==> src/rtl/ram_op_master.sv <==
// Bus initiator for the 1024x10 program/data RAM: fetches a descriptor
// pointer, reads two operands, runs add/sub/shift-add multiply and writes back.
module ram_op_master #(
  parameter int ADDR_W = 10,
  parameter int DATA_W = 10
) (
  input  logic              clk,
  input  logic              reset,
  input  logic              start,
  input  logic [1:0]        op,
  input  logic [DATA_W-1:0] mem_rdata,
  output logic [ADDR_W-1:0] mem_addr,
  output logic              mem_we,
  output logic [DATA_W-1:0] mem_wdata,
  output logic              busy,
  output logic              done,
  output logic [DATA_W-1:0] result
);

  localparam int CNT_W = $clog2(DATA_W);
  localparam logic [1:0] OP_SUB = 2'b01;
  localparam logic [1:0] OP_MUL = 2'b10;

  typedef enum logic [2:0] {
    S_IDLE, S_FETCH_PTR, S_READ_A, S_READ_B, S_EXEC, S_WRITE, S_DONE
  } state_e;

  state_e              state_q, state_d;
  logic [1:0]          op_q, op_d;
  logic [ADDR_W-1:0]   p_q, p_d;
  logic [DATA_W-1:0]   a_q, a_d, b_q, b_d, acc_q, acc_d;
  logic [CNT_W-1:0]    i_q, i_d;
  logic [DATA_W-1:0]   result_q, result_d;
  logic [ADDR_W-1:0]   mem_addr_q, mem_addr_d;
  logic                mem_we_q, mem_we_d;
  logic [DATA_W-1:0]   mem_wdata_q, mem_wdata_d;
  logic                busy_q, busy_d, done_q, done_d;
  logic [DATA_W-1:0]   partial;

  always_comb begin
    // NOTE: every signal gets a default up front so no path leaves it unassigned (no latches).
    state_d  = state_q;
    op_d     = op_q;
    p_d      = p_q;
    a_d      = a_q;
    b_d      = b_q;
    acc_d    = acc_q;
    i_d      = i_q;
    result_d = result_q;
    partial  = b_q[i_q] ? (a_q << i_q) : '0;

    unique case (state_q)
      S_IDLE: begin
        if (start) begin
          op_d    = op;
          state_d = S_FETCH_PTR;
        end
      end
      S_FETCH_PTR: begin
        p_d     = ADDR_W'(mem_rdata);
        state_d = S_READ_A;
      end
      S_READ_A: begin
        a_d     = mem_rdata;
        state_d = S_READ_B;
      end
      S_READ_B: begin
        b_d     = mem_rdata;
        acc_d   = '0;
        i_d     = '0;
        state_d = S_EXEC;
      end
      S_EXEC: begin
        if (op_q == OP_MUL) begin
          acc_d = acc_q + partial;
          i_d   = i_q + CNT_W'(1);
          if (i_q == CNT_W'(DATA_W - 1)) state_d = S_WRITE;
        end else begin
          acc_d   = (op_q == OP_SUB) ? (a_q - b_q) : (a_q + b_q);
          state_d = S_WRITE;
        end
      end
      S_WRITE: begin
        result_d = acc_q;
        state_d  = S_DONE;
      end
      S_DONE:  state_d = S_IDLE;
      default: state_d = S_IDLE;
    endcase

    // Outputs are registered, so they are derived from the state being entered.
    unique case (state_d)
      S_READ_A: mem_addr_d = p_d;
      S_READ_B: mem_addr_d = p_q + ADDR_W'(1);
      S_WRITE:  mem_addr_d = p_q + ADDR_W'(2);
      default:  mem_addr_d = '0;
    endcase
    mem_we_d    = (state_d == S_WRITE);
    mem_wdata_d = (state_d == S_WRITE) ? acc_d : mem_wdata_q;
    busy_d      = (state_d != S_IDLE) && (state_d != S_DONE);
    done_d      = (state_d == S_DONE);
  end

  // NOTE: state uses non-blocking assignments so every flop samples pre-edge values.
  always_ff @(posedge clk or posedge reset) begin
    if (reset) begin
      state_q     <= S_IDLE;
      op_q        <= '0;
      p_q         <= '0;
      a_q         <= '0;
      b_q         <= '0;
      acc_q       <= '0;
      i_q         <= '0;
      result_q    <= '0;
      mem_addr_q  <= '0;
      mem_we_q    <= 1'b0;
      mem_wdata_q <= '0;
      busy_q      <= 1'b0;
      done_q      <= 1'b0;
    end else begin
      state_q     <= state_d;
      op_q        <= op_d;
      p_q         <= p_d;
      a_q         <= a_d;
      b_q         <= b_d;
      acc_q       <= acc_d;
      i_q         <= i_d;
      result_q    <= result_d;
      mem_addr_q  <= mem_addr_d;
      mem_we_q    <= mem_we_d;
      mem_wdata_q <= mem_wdata_d;
      busy_q      <= busy_d;
      done_q      <= done_d;
    end
  end

  assign mem_addr  = mem_addr_q;
  assign mem_we    = mem_we_q;
  assign mem_wdata = mem_wdata_q;
  assign busy      = busy_q;
  assign done      = done_q;
  assign result    = result_q;

endmodule

==> config.mk <==
export PLATFORM = asap7
export DESIGN_NAME = ram_op_master
export DESIGN_NICKNAME = d
export VERILOG_FILES = /design/src/rtl/ram_op_master.sv
export SDC_FILE = /design/constraint.sdc
export NUM_CORES = 1
export LEC_CHECK = 0
export BUFFER_PORTS_ARGS = -buffer_cell BUFx2_ASAP7_75t_R
export CORE_MARGIN = 1.5
export CORE_UTILIZATION = 41
export CORNER = BC
export CTS_BUF_LIST = BUFx8_ASAP7_75t_R
export DETAILED_ROUTE_END_ITERATION = 12
export GPL_TIMING_DRIVEN = 0
export REMOVE_ABC_BUFFERS = 1
export SKIP_CTS_REPAIR_TIMING = 1
export SLEW_MARGIN = 15
export SYNTH_ARGS = -nofsm -noshare
export SYNTH_HDL_FRONTEND = slang
export SYNTH_SLANG_ARGS = --single-unit
==> constraint.sdc <==
# times in ps, capacitances in fF
create_clock -name clk -period 625 [get_ports clk]
set_input_delay 0 -clock clk [delete_from_list [all_inputs] [get_ports clk]]
set_output_delay 0 -clock clk [all_outputs]
set_load 2 [all_outputs]
; Word-level counts from Yosys, hierarchy flattened
; Cells that the tools add are included.
[word_totals]
ff_bits = 82
inputBits = 15
wordCells = 55
[classes]
add_sub_neg = 6
n_lt_le_gt_ge = 1
n_eq_ne = 14
shifts = 1
mux = 14
reduce_logical = 6
[op_table]
columns = op, n
row1 = $mux 10, 4
row2 = $pmux 10 s3, 1
row3 = $add 10x10->10, 2
row4 = $pmux 10 s2, 1
row5 = $pmux 3 s6, 1
row6 = $eq 3x2->1 const B, 4
row7 = $eq 3x3->1 const B, 4
row8 = $add 10x1->10 const B, 1
row9 = $add 10x2->10 const B, 1
row10 = $shl 10x4->10, 1
row11 = $sub 10x10->10, 1
row12 = $mux 3, 3
row13 = $pmux 4 s2, 1
row14 = $lt 4x5->1 const B, 1
row15 = $add 4x1->4 const B, 1
row16 = $bmux 1 s4, 1
row17 = $eq 4x4->1 const B, 1
row18 = $mux 4, 1
row19 = $reduce_and 2->1, 2
row20 = $eq 3x1->1 const B, 1
row21 = $logic_not 3->1, 1
row22 = $ne 3x3->1 const B, 1
row23 = $reduce_bool 3->1, 1
row24 = $eq 2x1->1 const B, 1
row25 = 5 further kinds, 5

; Logic depth before layout (Yosys ltp)
; Gate-level depths: netlist (run 1).
[depth]
word_depth = 6
depth_mapped = 15

; Worst setup path after synthesis (run 1)
; OpenSTA, ideal clock, no wires.
[synth_path]
path_type = register -> register
start = register op_q[0]
end = register mem_wdata_q[8] (netlist: mem_wdata[8])
arrival_time_ps = 364.0
setup_slack_ps = 255.0
path_stages_with_launch = 16
path_cell_list = DFFASRHQNx1 > INVx1 > AO21x1 > XOR2x2 > INVx1 > OR5x1 > AND4x1 > INVx1 > FAx1 > MAJx2 > MAJx2 > MAJx2 > MAJx2 > XNOR2x2 > OR3x1 > OA211x2
[synth_via]
elab_chain_cells = 4
[synth_lines]
columns = element, line_no
row1 = "start, declared", 29  ; logic [1:0] op_q, op_d;
row2 = "start signal, assigned", 122  ; op_q <= op_d;
row3 = $eq 2x2->1 or $eq 2x1->1 (tied branches), "74, 79"
row4 = $mux 3 or $mux 10 (tied branches), "74, 79"
row5 = $pmux 3 s6 or $mux 10 (tied branches), "52, 74"
row6 = $eq 3x3->1 or $pmux 10 s2 (tied branches), "99, 52"
row7 = "end signal, assigned", 131  ; mem_wdata_q <= mem_wdata_d;
row8 = "end, declared", 36  ; logic [DATA_W-1:0] mem_wdata_q, mem_wdata_d;
; Parallel ways exist; a longest one is shown, timed or not.
; A chain may end at the register's enable or synchronous reset.

; Final worst setup path (run 1)
[layout_path]
start = register i_q[1]
end = register acc_q[8]
[layout_via]
elab_chain_cells = 6
[layout_lines]
columns = element, line_no
row1 = "start, declared", 32  ; logic [CNT_W-1:0] i_q, i_d;
row2 = "start signal, assigned", 127  ; i_q <= i_d;
row3 = $bmux 1 s4, 50  ; partial = b_q[i_q] ? (a_q << i_q) : '0;
row4 = $mux 1 (implied by the code), 50
row5 = $mux 10 (*), 50
row6 = $add 10x10->10 (*), 75  ; acc_d = acc_q + partial;
row7 = $mux 10 (*), 74  ; if (op_q == OP_MUL) begin
row8 = $pmux 10 s2 (*), 52  ; unique case (state_q)
row9 = net acc_d[8], 31  ; logic [DATA_W-1:0] a_q, a_d, b_q, b_d, acc_q, acc_d;
row10 = "end signal, assigned", 112  ; acc_q <= '0;
row11 = "end signal, assigned", 126  ; acc_q <= acc_d;
row12 = "end, declared", 31
; Mark *: on every way through the listed nets, which the timed path passes. The rest lies on a longest branch. The select of a mux whose other input is x is not followed.

==> impl_metrics.csv, run 1 <==
group,metric,value,unit
pwr,sw_frac_of_total,41.5,%
pwr,switchingPower,0.755,mW
clock_network,insertion_delay,42,ps
floorplan,ios,48,
pwr,power_density,18900,mW/mm2
timing,max_slew_margin,42.5,%
floorplan,die_x,17.3,um
route,vias,6037,
final_layout,areaGrowthSynthToFinish,15.2,%
min_path,hold_class,"input pin to flip-flop",
place,place_hpwl,1270,um
timing,clock_skew,2.61,ps
clock_network,cts_tree,"done",
pwr,share_comb_of_total_power,67.0,%
route,first_pass_iters,4,
final_layout,stdcell_area,96.5,um2
floorplan,coreArea,200,um2
min_path,min_from,"start",
critical_path,r2r_end,"acc_q[8]",
pwr,seqPwrFrac,24.9,%
route,wire_per_inst,2.01,um
grt,busiest_layer,"M2",
critical_path,crit_fanout,31,
grt,track_usage,6.82,%
critical_path,path_cells,"INVx3 > AO211x2 > AOI21x1 > NAND2x1 > FAx1 > AO32x1 > AND3x1 > OA211x2 > OR3x1 > OA211x2 > XNOR2x1 > AO221x1",
timing,min_period_over_period,69.5,%
critical_path,crit_path_end_kind,"flip-flop",
critical_path,timing.rr.start,"i_q[1]",
timing,fmax,2.30,GHz
route,drt-initial-drc-count,143,
final_layout,diodes,0,
yosys,ys_types,42,
status,status,"complete, no violations",
flow_run,maxCapViolCount,0,
yosys,synth_seq_area_share,37.1,%
place,gp_congestion,0.580,
route,viasPerCell,6.96,
grt,grt_pass1_wl,2680,um
yosys,synth_top_area_cell,"DFFASRHQNx1",
place,port_buffers,47,
timing,setup-tns-final,0,ps
timing,max_slew.worst_pin.slew,184,ps
pwr,clkPwrFrac,8.1,%
critical_path,crit_slowest_cell,"DFFASRHQNx1",
place,place_area,91.2,um2
floorplan,design.die.area,299,um2
critical_path,crit_start,"i_q[1]",
clock_network,cts_made_buffers,9,
pwr,vdd_drop_max,0.00419,V
timing,slew_viol_final,0,
critical_path,cp_data_required_time,653,ps
yosys,synth_top_area_share,37.1,%
clock_network,ctsLongestPathBuffers,2,
pwr,p_leak,51.5,nW
grt,grt_max_degree,36,
yosys,syn_avg_cell_area,0.137,um2
critical_path,slowest_delay,105,ps
timing,hold_viol,0,
timing,setup_violations,0,
floorplan,row_count,52,
yosys,synthCells,613,
route,route.detailed.drc,0,
route,wirelength,1740,um
clock_network,root_buffer,"BUFx8",
critical_path,crit_type,"flip-flop to flip-flop",
grt,grt_pass1_vias,5366,
clock_network,path_clk_slew,14,ps
final_layout,drive_gt1_share,39.4,%
route,postRouteAntennaNets,0,
pwr,p_int,1.07,mW
clock_network,cts_sinks,82,
grt,use_m3,13.8,%
critical_path,critPathLaunchType,"flip-flop",
clock_network,htree_num_levels,3,
yosys,ys_top_cells_by_area,"DFFASRHQNx1, NAND2x1, OA21x2, XNOR2x2, INVx1",
grt,m4_usage,1.60,%
critical_path,r2r_setup_slack,191,ps
grt,use_m2,15.9,%
floorplan,floorplan.initialDensity,41.8,%
yosys,syn_area,83.7,um2
yosys,ys_ff_latch,82,
timing,rsz0062_at_grt,"false",
grt,grt_overflow,0,
critical_path,cp-endpoint,"acc_q[8]",
critical_path,timing.critical_path.mode_cell,"OA211x2",
critical_path,arrival,462,ps
floorplan,fp.dieH,17.3,um
yosys,yosys_warnings,1,
timing,fin_crit,434,ps
final_layout,nets,776,
critical_path,ff2ff_path_depth,12,
[metrics by stage]
step / hold WS [ps] / util [%] / std cells / total power, mW / setup slack [ps]
floorplan: 1.98 / - / 654 / 1.49 / 228
global placement: 16.5 / 45.2 / 805 / 1.64 / 198
detailed placement: 16.7 / 45.5 / 807 / 1.65 / 198
CTS: -29.4 / 46.6 / 823 / 1.80 / 196
global route: -0.529 / 48.2 / 867 / 1.89 / 180
finish: 0.465 / 48.2 / 867 / 1.82 / 191
[kinds of logic after synthesis]
logic type / after synthesis / synth area share (%)
AOI/OAI and AO/OA: 182 / 25.7
and+or+nand+nor: 181 / 19.2
buffers and inverters: 114 / 7.82
DFF: 82 / 37.1
xor gates and xnor gates: 42 / 8.10
adders and majority gates: 11 / 1.98
other: 1 / 0.0522
[per-layer routing]
metal	wire length (um)	up-vias
M7	0	-
M6	0	0
M5	37	0
M4	110	38
M3	871	259
M2	720	3457
M1	-	2283
[Yosys cell counts (all sizes together)]
cell type / number
AND2: 25
AND3: 12
AND4: 5
AO21: 32
AO211: 4
AO22: 6
AO221: 5
AO222: 2
AO31: 2
AO32: 11
AOI21: 8
AOI211: 7
AOI221: 1
BUF: 40
DFFASRHQN: 82
FA: 3
INV: 74
MAJ: 8
NAND2: 75
NAND3: 1
NOR2: 12
OA21: 63
OA211: 26
OA22: 2
OA221: 2
OA31: 2
OAI21: 6
OAI22: 3
OR2: 12
OR3: 33
OR4: 3
OR5: 3
TIEHI: 1
XNOR2: 32
XOR2: 10
[critical path: cells and delay by family (launching register included)]
| family | cells | cell delay [ps] |
|---|---|---|
| adders and majority gates | 1 | 24 |
| AOI/OAI and AO/OA | 6 | 168 |
| and+or+nand+nor | 3 | 65 |
| xor gates and xnor gates | 1 | 11 |
| DFF | 1 | 105 |
| buffers and inverters | 1 | 34 |
[cells in the final DEF (no fill, tap or decap), types with 4 or more instances in the layout]
cell and instances:
AO211x2 4, MAJx2 8, AND2x2 25, XNOR2x2 29, OAI21x1 6, BUFx2 91, AO221x1 5, NAND2x1 75
AOI211x1 7, INVx1 70, AND3x1 12, TIEHIx1 82, OA21x2 63, OA211x2 26, AO21x1 31, OR3x1 33
AOI21x1 8, OR2x2 12, AO32x1 11, AO22x1 6, XOR2x2 10, AND4x1 5, DFFASRHQNx1 82, BUFx8 9
INVx3 4, NOR2x1 12, INVx2 4
[power by group through the flow]
| stage | logic (mW) | clock network (mW) | registers, mW |
|---|---|---|---|
| after global placement | 1.18 | 0 | 0.458 |
| after detailed placement | 1.19 | 0 | 0.459 |
| after floorplan | 1.05 | 0 | 0.441 |
| final | 1.22 | 0.148 | 0.453 |
| after CTS | 1.20 | 0.151 | 0.454 |
| after global routing | 1.27 | 0.157 | 0.462 |
[final cells by class]
| class | count | area, um2 |
|---|---|---|
| clock buffers | 9 | 1.57 |
| clock inverters | 7 | 0.539 |
| fillers | 1014 | 104 |
| inverters | 74 | 3.32 |
| multi-input cells | 416 | 46.1 |
| flip-flops and latches | 82 | 31.1 |
| well taps | 104 | 3.03 |
| tie cells | 82 | 3.59 |
| repair buffers | 93 | 7.28 |
[flip-flops by register name, summed over array words and instances (netlist names)]
| register | cells |
|---|---|
| a_q | 10 |
| acc_q | 10 |
| b_q | 10 |
| mem_addr | 10 |
| mem_wdata | 10 |
| p_q | 10 |
| result | 10 |
| i_q | 4 |
| state_q | 3 |
| op_q | 2 |
| busy | 1 |
| done | 1 |
| mem_we | 1 |
[worst min-delay path by stage]
| stage | end | cells after the start | slack (ps) |
|---|---|---|---|
| floorplan | mem_addr[2] | 1 | 2 |
| global placement | op_q[0] | 2 | 17 |
| detailed placement | op_q[0] | 2 | 17 |
| CTS | op_q[0] | 2 | -29 |
| global route | mem_addr[5] | 4 | -0.5 |
| finish | state_q[0] | 5 | 0.5 |
Note: power is estimated with default switching activity, not from simulation.
==> run 2, diff against run 1 <==
--- a/config.mk
+++ b/config.mk
@@ -5,6 +5,7 @@
 export SDC_FILE = /design/constraint.sdc
 export NUM_CORES = 1
 export LEC_CHECK = 0
+export ABC_AREA = 1
 export BUFFER_PORTS_ARGS = -buffer_cell BUFx2_ASAP7_75t_R
 export CORE_MARGIN = 1.5
 export CORE_UTILIZATION = 41
==> constraint.sdc (replaced) <==
# times in ps, capacitances in fF
create_clock -name clk -period 440 [get_ports clk]
set_input_delay 0 -clock clk [delete_from_list [all_inputs] [get_ports clk]]
set_output_delay 0 -clock clk [all_outputs]
set_load 2 [all_outputs]
==> run 2 against run 1 <==
- sequential power rose by 26%
- area after synthesis rose by 8.9%
- total power rose by 42%
- maximum frequency up 3.8%
- sequential share of layout area decreased by 2.5 points
- flip-flop and latch count is the same
- clock skew rose by 1.2 ps
- critical endpoint is now mem_wdata[5]
- highest routed layer unchanged
==> impl_metrics.csv, run 2 <==
group,metric,value,unit
status,status,"complete, no violations",
yosys,ys_top_cells_by_area,"DFFASRHQNx1, NOR2x1, NAND2x1, AO21x1, INVx1",
timing,fin_crit,418,ps
final_layout,multi_input_area,50.6,um2
floorplan,fp.dieH,17.9,um
grt,grt_pass1_vias,5672,
yosys,syn_avg_cell_area,0.122,um2
floorplan,ios,48,
place,gp_congestion,0.560,
critical_path,critPathLaunchType,"flip-flop",
yosys,synthCells,745,
floorplan,floorplan.initialDensity,42.1,%
yosys,synth_seq_area_share,34.1,%
yosys,ys_ff_latch,82,
yosys,yosys_warnings,1,
route,first_pass_iters,2,
pwr,p_leak,53.4,nW
clock_network,root_buffer,"BUFx8",
yosys,synth_common_cells,"INVx1, NOR2x1, DFFASRHQNx1",
grt,track_usage,6.65,%
floorplan,row_count,54,
critical_path,crit_start,"i_q[0]",
route,postRouteAntennaNets,0,
critical_path,crit_path_end_kind,"flip-flop",
final_layout,drive_gt1_share,21.5,%
route,viasPerCell,6.24,
clock_network,cts_made_buffers,9,
timing,setup_ws,21.7,ps
final_layout,fillers,1177,
yosys,synthMostInstantiatedCell,"INVx1",
timing,min_period_over_period,95.1,%
min_path,hold_class,"input pin to flip-flop",
place,place_hpwl,1360,um
timing,rsz0062_at_grt,"false",
final_layout,final_common_cell,"INVx1",
clock_network,insertion_delay,44,ps
yosys,synth_top_area_cell,"DFFASRHQNx1",
clock_network,htree_num_levels,3,
critical_path,crit_type,"flip-flop to flip-flop",
timing,slew_viol_final,0,
final_layout,diodes,0,
final_layout,nets,922,
flow_run,maxCapViolCount,0,
clock_network,cts_sinks,82,
route,wirelength,1760,um
min_path,min_from,"start",
grt,grt_max_degree,35,
route,wire_per_inst,1.73,um
yosys,dominantRegCellSynth,"DFFASRHQNx1",
route,drt-initial-drc-count,82,
timing,setup-tns-final,0,ps
timing,clock_skew,3.77,ps
critical_path,cp_data_required_time,469,ps
route,vias,6337,
grt,grt_pass1_wl,2800,um
yosys,syn_area,91.2,um2
final_layout,final_cell_mix,"INVx1, BUFx2, NOR2x1, DFFASRHQNx1, TIEHIx1",
timing,max_slew.worst_pin.slew,234,ps
clock_network,cts_tree,"done",
critical_path,r2r_setup_slack,22,ps
place,port_buffers,47,
floorplan,die_x,17.9,um
clock_network,path_clk_slew,15,ps
final_layout,areaGrowthSynthToFinish,14.9,%
place,place_ws,28.8,ps
final_layout,seqCellArea,31.1,um2
floorplan,coreArea,217,um2
critical_path,timing.rr.start,"i_q[0]",
clock_network,ctsLongestPathBuffers,2,
route,route.detailed.drc,0,
yosys,synth_top_area_share,34.1,%
grt,grt_overflow,0,
timing,hold_viol,0,
yosys,ys_types,37,
timing,setup_violations,0,
pwr,power_density,24600,mW/mm2
critical_path,arrival,447,ps
yosys,synthArstFlopShare,100,%
timing,fmax,2.39,GHz
timing,max_slew_margin,26.8,%
critical_path,crit_fanout,28,
timing,timing.hold.ws,3.96,ps
pwr,vdd_drop_max,0.00651,V
floorplan,design.die.area,321,um2
run 2: critical path: stages (launching register included):
cell and delay [ps]:
DFFASRHQNx1 132, NOR2x1 37, INVx1 15, AOI21x1 12, OAI21x1 30, NAND3x2 18
NAND2x1 15, XOR2x2 30, INVx1 14, AOI21x1 21, XOR2x1 19, AO21x1 16
AOI21x1 10, INVx3 9, AO21x2 15
run 2: cell families after synthesis:
logic type	count (synthesis)	share of synthesized area, %
AOI/OAI and AO/OA	192	22.4
xor gates and xnor gates	22	3.88
other	1	0.0480
DFF	82	34.1
adders and majority gates	3	0.671
and+or+nand+nor	274	28.5
buffers and inverters	171	10.3
run 2: final cells by class:
type                            count  share of cell area [%]
Multi-Input combinational cell    491                    48.3
Sequential cell                    82                    29.7
Timing Repair Buffer               99                    7.36
Inverter                          139                    6.00
Tie cell                           82                    3.42
Tap cell                          108                    3.01
Clock buffer                        9                    1.50
Clock inverter                      6                   0.682
run 2: per-stage QoR:
| stage | power, mW | utilization, % | area (um2) | cells |
|---|---|---|---|---|
| CTS | 2.56 | 46.7 | 101 | 966 |
| global route | 2.69 | 48.4 | 105 | 1016 |
| finish | 2.58 | 48.4 | 105 | 1016 |
| global placement | 2.34 | 45.3 | 98.2 | 949 |
| detailed placement | 2.34 | 45.6 | 98.8 | 951 |
| floorplan | 2.12 | - | 91.6 | 794 |
run 2: power breakdown:
group,switching [mW],internal (mW)
clock network,0.110,0.101
logic,1.03,0.759
registers,0.138,0.434
run 2: per-layer routing:
layer  global-route usage, %  up-vias  routed length (um)  share of wire [%]
M6                         0        0                   0                  0
M3                      13.8      209                 904                 51
M1                         -     2575                   -                  -
M2                      15.3     3523                 721                 41
M7                         0        -                   0                  0
M5                      1.38        0                  29                1.6
M4                      1.75       30                 106                6.0
run 2: final timing paths:
kind	cells past startpoint	to
max in group asynchronous	6	b_q[2]
worst min register to register	3	mem_wdata[9]
worst max-delay path	14	mem_wdata[5]
worst max register to register	14	mem_wdata[5]
worst min-delay path	5	state_q[0]
min in group asynchronous	6	p_q[1]
==> run 3, diff against run 2 <==
--- a/config.mk
+++ b/config.mk
@@ -6,12 +6,12 @@
 export NUM_CORES = 1
 export LEC_CHECK = 0
 export ABC_AREA = 1
-export BUFFER_PORTS_ARGS = -buffer_cell BUFx2_ASAP7_75t_R
 export CORE_MARGIN = 1.5
-export CORE_UTILIZATION = 41
+export CORE_UTILIZATION = 30
 export CORNER = BC
 export CTS_BUF_LIST = BUFx8_ASAP7_75t_R
 export DETAILED_ROUTE_END_ITERATION = 12
+export DONT_BUFFER_PORTS = 1
 export GPL_TIMING_DRIVEN = 0
 export REMOVE_ABC_BUFFERS = 1
 export SKIP_CTS_REPAIR_TIMING = 1
==> run 3 against run 2 <==
- die area is 30% higher
- sequential share of layout area rose by 0.52 points
- sequential power about the same
- routed wire length rose by 2.4%
- flip-flop and latch count unchanged
==> impl_metrics.csv, run 3 (same netlist as run 2, synthesis figures left out) <==
group,metric,value,unit
critical_path,timing.rr.start,"i_q[0]",
timing,timing.hold.ws,3.23,ps
critical_path,path_cells,"NOR2x1 > INVx1 > AOI21x1 > OAI21x1 > NAND3x2 > NAND2x1 > XOR2x2 > INVx1 > AOI21x1 > XOR2x1 > AO21x1 > AOI21x1 > INVx3 > AO21x2",
final_layout,nets,890,
status,status,"complete, no violations",
min_path,worstHoldPathCells,4,
floorplan,floorplan.initialDensity,30.4,%
critical_path,ff2ff_path_depth,14,
floorplan,fp.dieH,20.4,um
route,route.detailed.drc,0,
final_layout,areaGrowthSynthToFinish,12.9,%
floorplan,design.die.area,418,um2
critical_path,timing.critical_path.mode_cell,"AOI21x1",
final_layout,drive_gt1_share,18.6,%
grt,grt_max_degree,34,
final_layout,utilization,34.3,%
route,wire_per_inst,1.80,um
pwr,p_total,2.57,mW
timing,setup-tns-final,0,ps
place,gp_congestion,0.565,
critical_path,crit_slowest_cell,"DFFASRHQNx1",
timing,fin_crit,415,ps
pwr,power_density,24900,mW/mm2
floorplan,ios,48,
timing,min_period_over_period,94.4,%
critical_path,r2r_end,"mem_wdata[5]",
timing,fmax,2.41,GHz
place,place_hpwl,1390,um
floorplan,die_x,20.4,um
clock_network,ctsLongestPathBuffers,2,
final_layout,final_cell_mix,"INVx1, NOR2x1, DFFASRHQNx1, TIEHIx1, NAND2x1",
floorplan,row_count,64,
pwr,vdd_drop_max,0.00533,V
route,viasPerCell,6.22,
timing,max_slew_margin,28.8,%
clock_network,htree_num_levels,3,
min_path,min_from,"mem_rdata[0]",
route,drt-initial-drc-count,132,
clock_network,cts_tree,"done",
route,postRouteAntennaNets,0,
critical_path,crit_type,"flip-flop to flip-flop",
route,vias,6252,
timing,hold_viol,0,
clock_network,cts_made_buffers,9,
grt,track_usage,5.35,%
critical_path,crit_path_end_kind,"flip-flop",
timing,max_slew.worst_pin.slew,228,ps
min_path,hold_class,"input pin to flip-flop",
critical_path,slowest_delay,132,ps
clock_network,root_buffer,"BUFx8",
critical_path,r2r_setup_slack,25,ps
clock_network,insertion_delay,42,ps
timing,setup_violations,0,
route,wirelength,1800,um
timing,slew_viol_final,0,
grt,grt_pass1_vias,5415,
grt,grt_overflow,0,
critical_path,critPathLaunchType,"flip-flop",
floorplan,coreArea,300,um2
timing,clock_skew,3.03,ps
timing,rsz0062_at_grt,"false",
flow_run,maxCapViolCount,0,
critical_path,arrival,443,ps
place,port_buffers,0,
pwr,p_leak,51.9,nW
route,first_pass_iters,3,
critical_path,crit_fanout,28,
min_path,hold_path_end,"mem_addr[0]",
clock_network,path_clk_slew,14,ps
final_layout,diodes,0,
final_layout,final_common_cell,"INVx1",
grt,grt_pass1_wl,2840,um
clock_network,cts_sinks,82,
critical_path,cp_data_required_time,467,ps
==> run 3: layout make-up <==
cell class                 instances  area [um2]
clock inverter                     6       0.496
fill                            1481         198
clock buffer                      10        1.75
timing repair buffer              67        5.38
multi-input combinational        491        50.6
inverter                         139        6.28
sequential                        82        31.1
tap                              128        3.73
tie                               82        3.59
==> run 3: worst max-delay path: cells and delay by family (launching register included) <==
kind	cells	cell delay, ps
xor gates and xnor gates	2	48
buffers and inverters	3	37
DFF	1	132
AOI/OAI and AO/OA	6	102
and+or+nand+nor	3	69
==> run 3: how the worst max path moves through the flow <==
| stage | startpoint | endpoint | slack, ps |
|---|---|---|---|
| floorplan | i_q[0] | mem_wdata[5] | 65 |
| global placement | i_q[0] | mem_wdata[5] | 28 |
| detailed placement | i_q[0] | mem_wdata[5] | 28 |
| CTS | i_q[0] | mem_wdata[5] | 24 |
| global route | i_q[0] | mem_wdata[5] | 10 |
| finish | i_q[0] | mem_wdata[5] | 25 |
==> run 3: stage by stage <==
step,cell area (um2),cells,setup WS (ps)
5_1_grt,103,1005,9.95
2_1_floorplan,91.6,794,65.0
4_1_cts,98.2,940,24.1
6_report,103,1005,24.6
3_5_place_dp,96.0,924,28.0
3_3_place_gp,95.3,922,28.4
==> run 3: report_power, final <==
part | total [mW] | switching, mW | internal, mW
clock | 0.220 | 0.109 | 0.111
sequential | 0.573 | 0.139 | 0.434
combinational | 1.77 | 1.03 | 0.740
==> run 3: metal layers <==
metal  up-vias  GRT usage, %  routed length (um)  share of wire (%)
M7           -             0                   0                  0
M6           0             0                   0                  0
M5           0          1.12                  30                1.7
M4          29          1.91                 130                7.2
M3         218          10.0                 850                 47
M2        3492          13.1                 793                 44
M1        2513             -                   -                  -
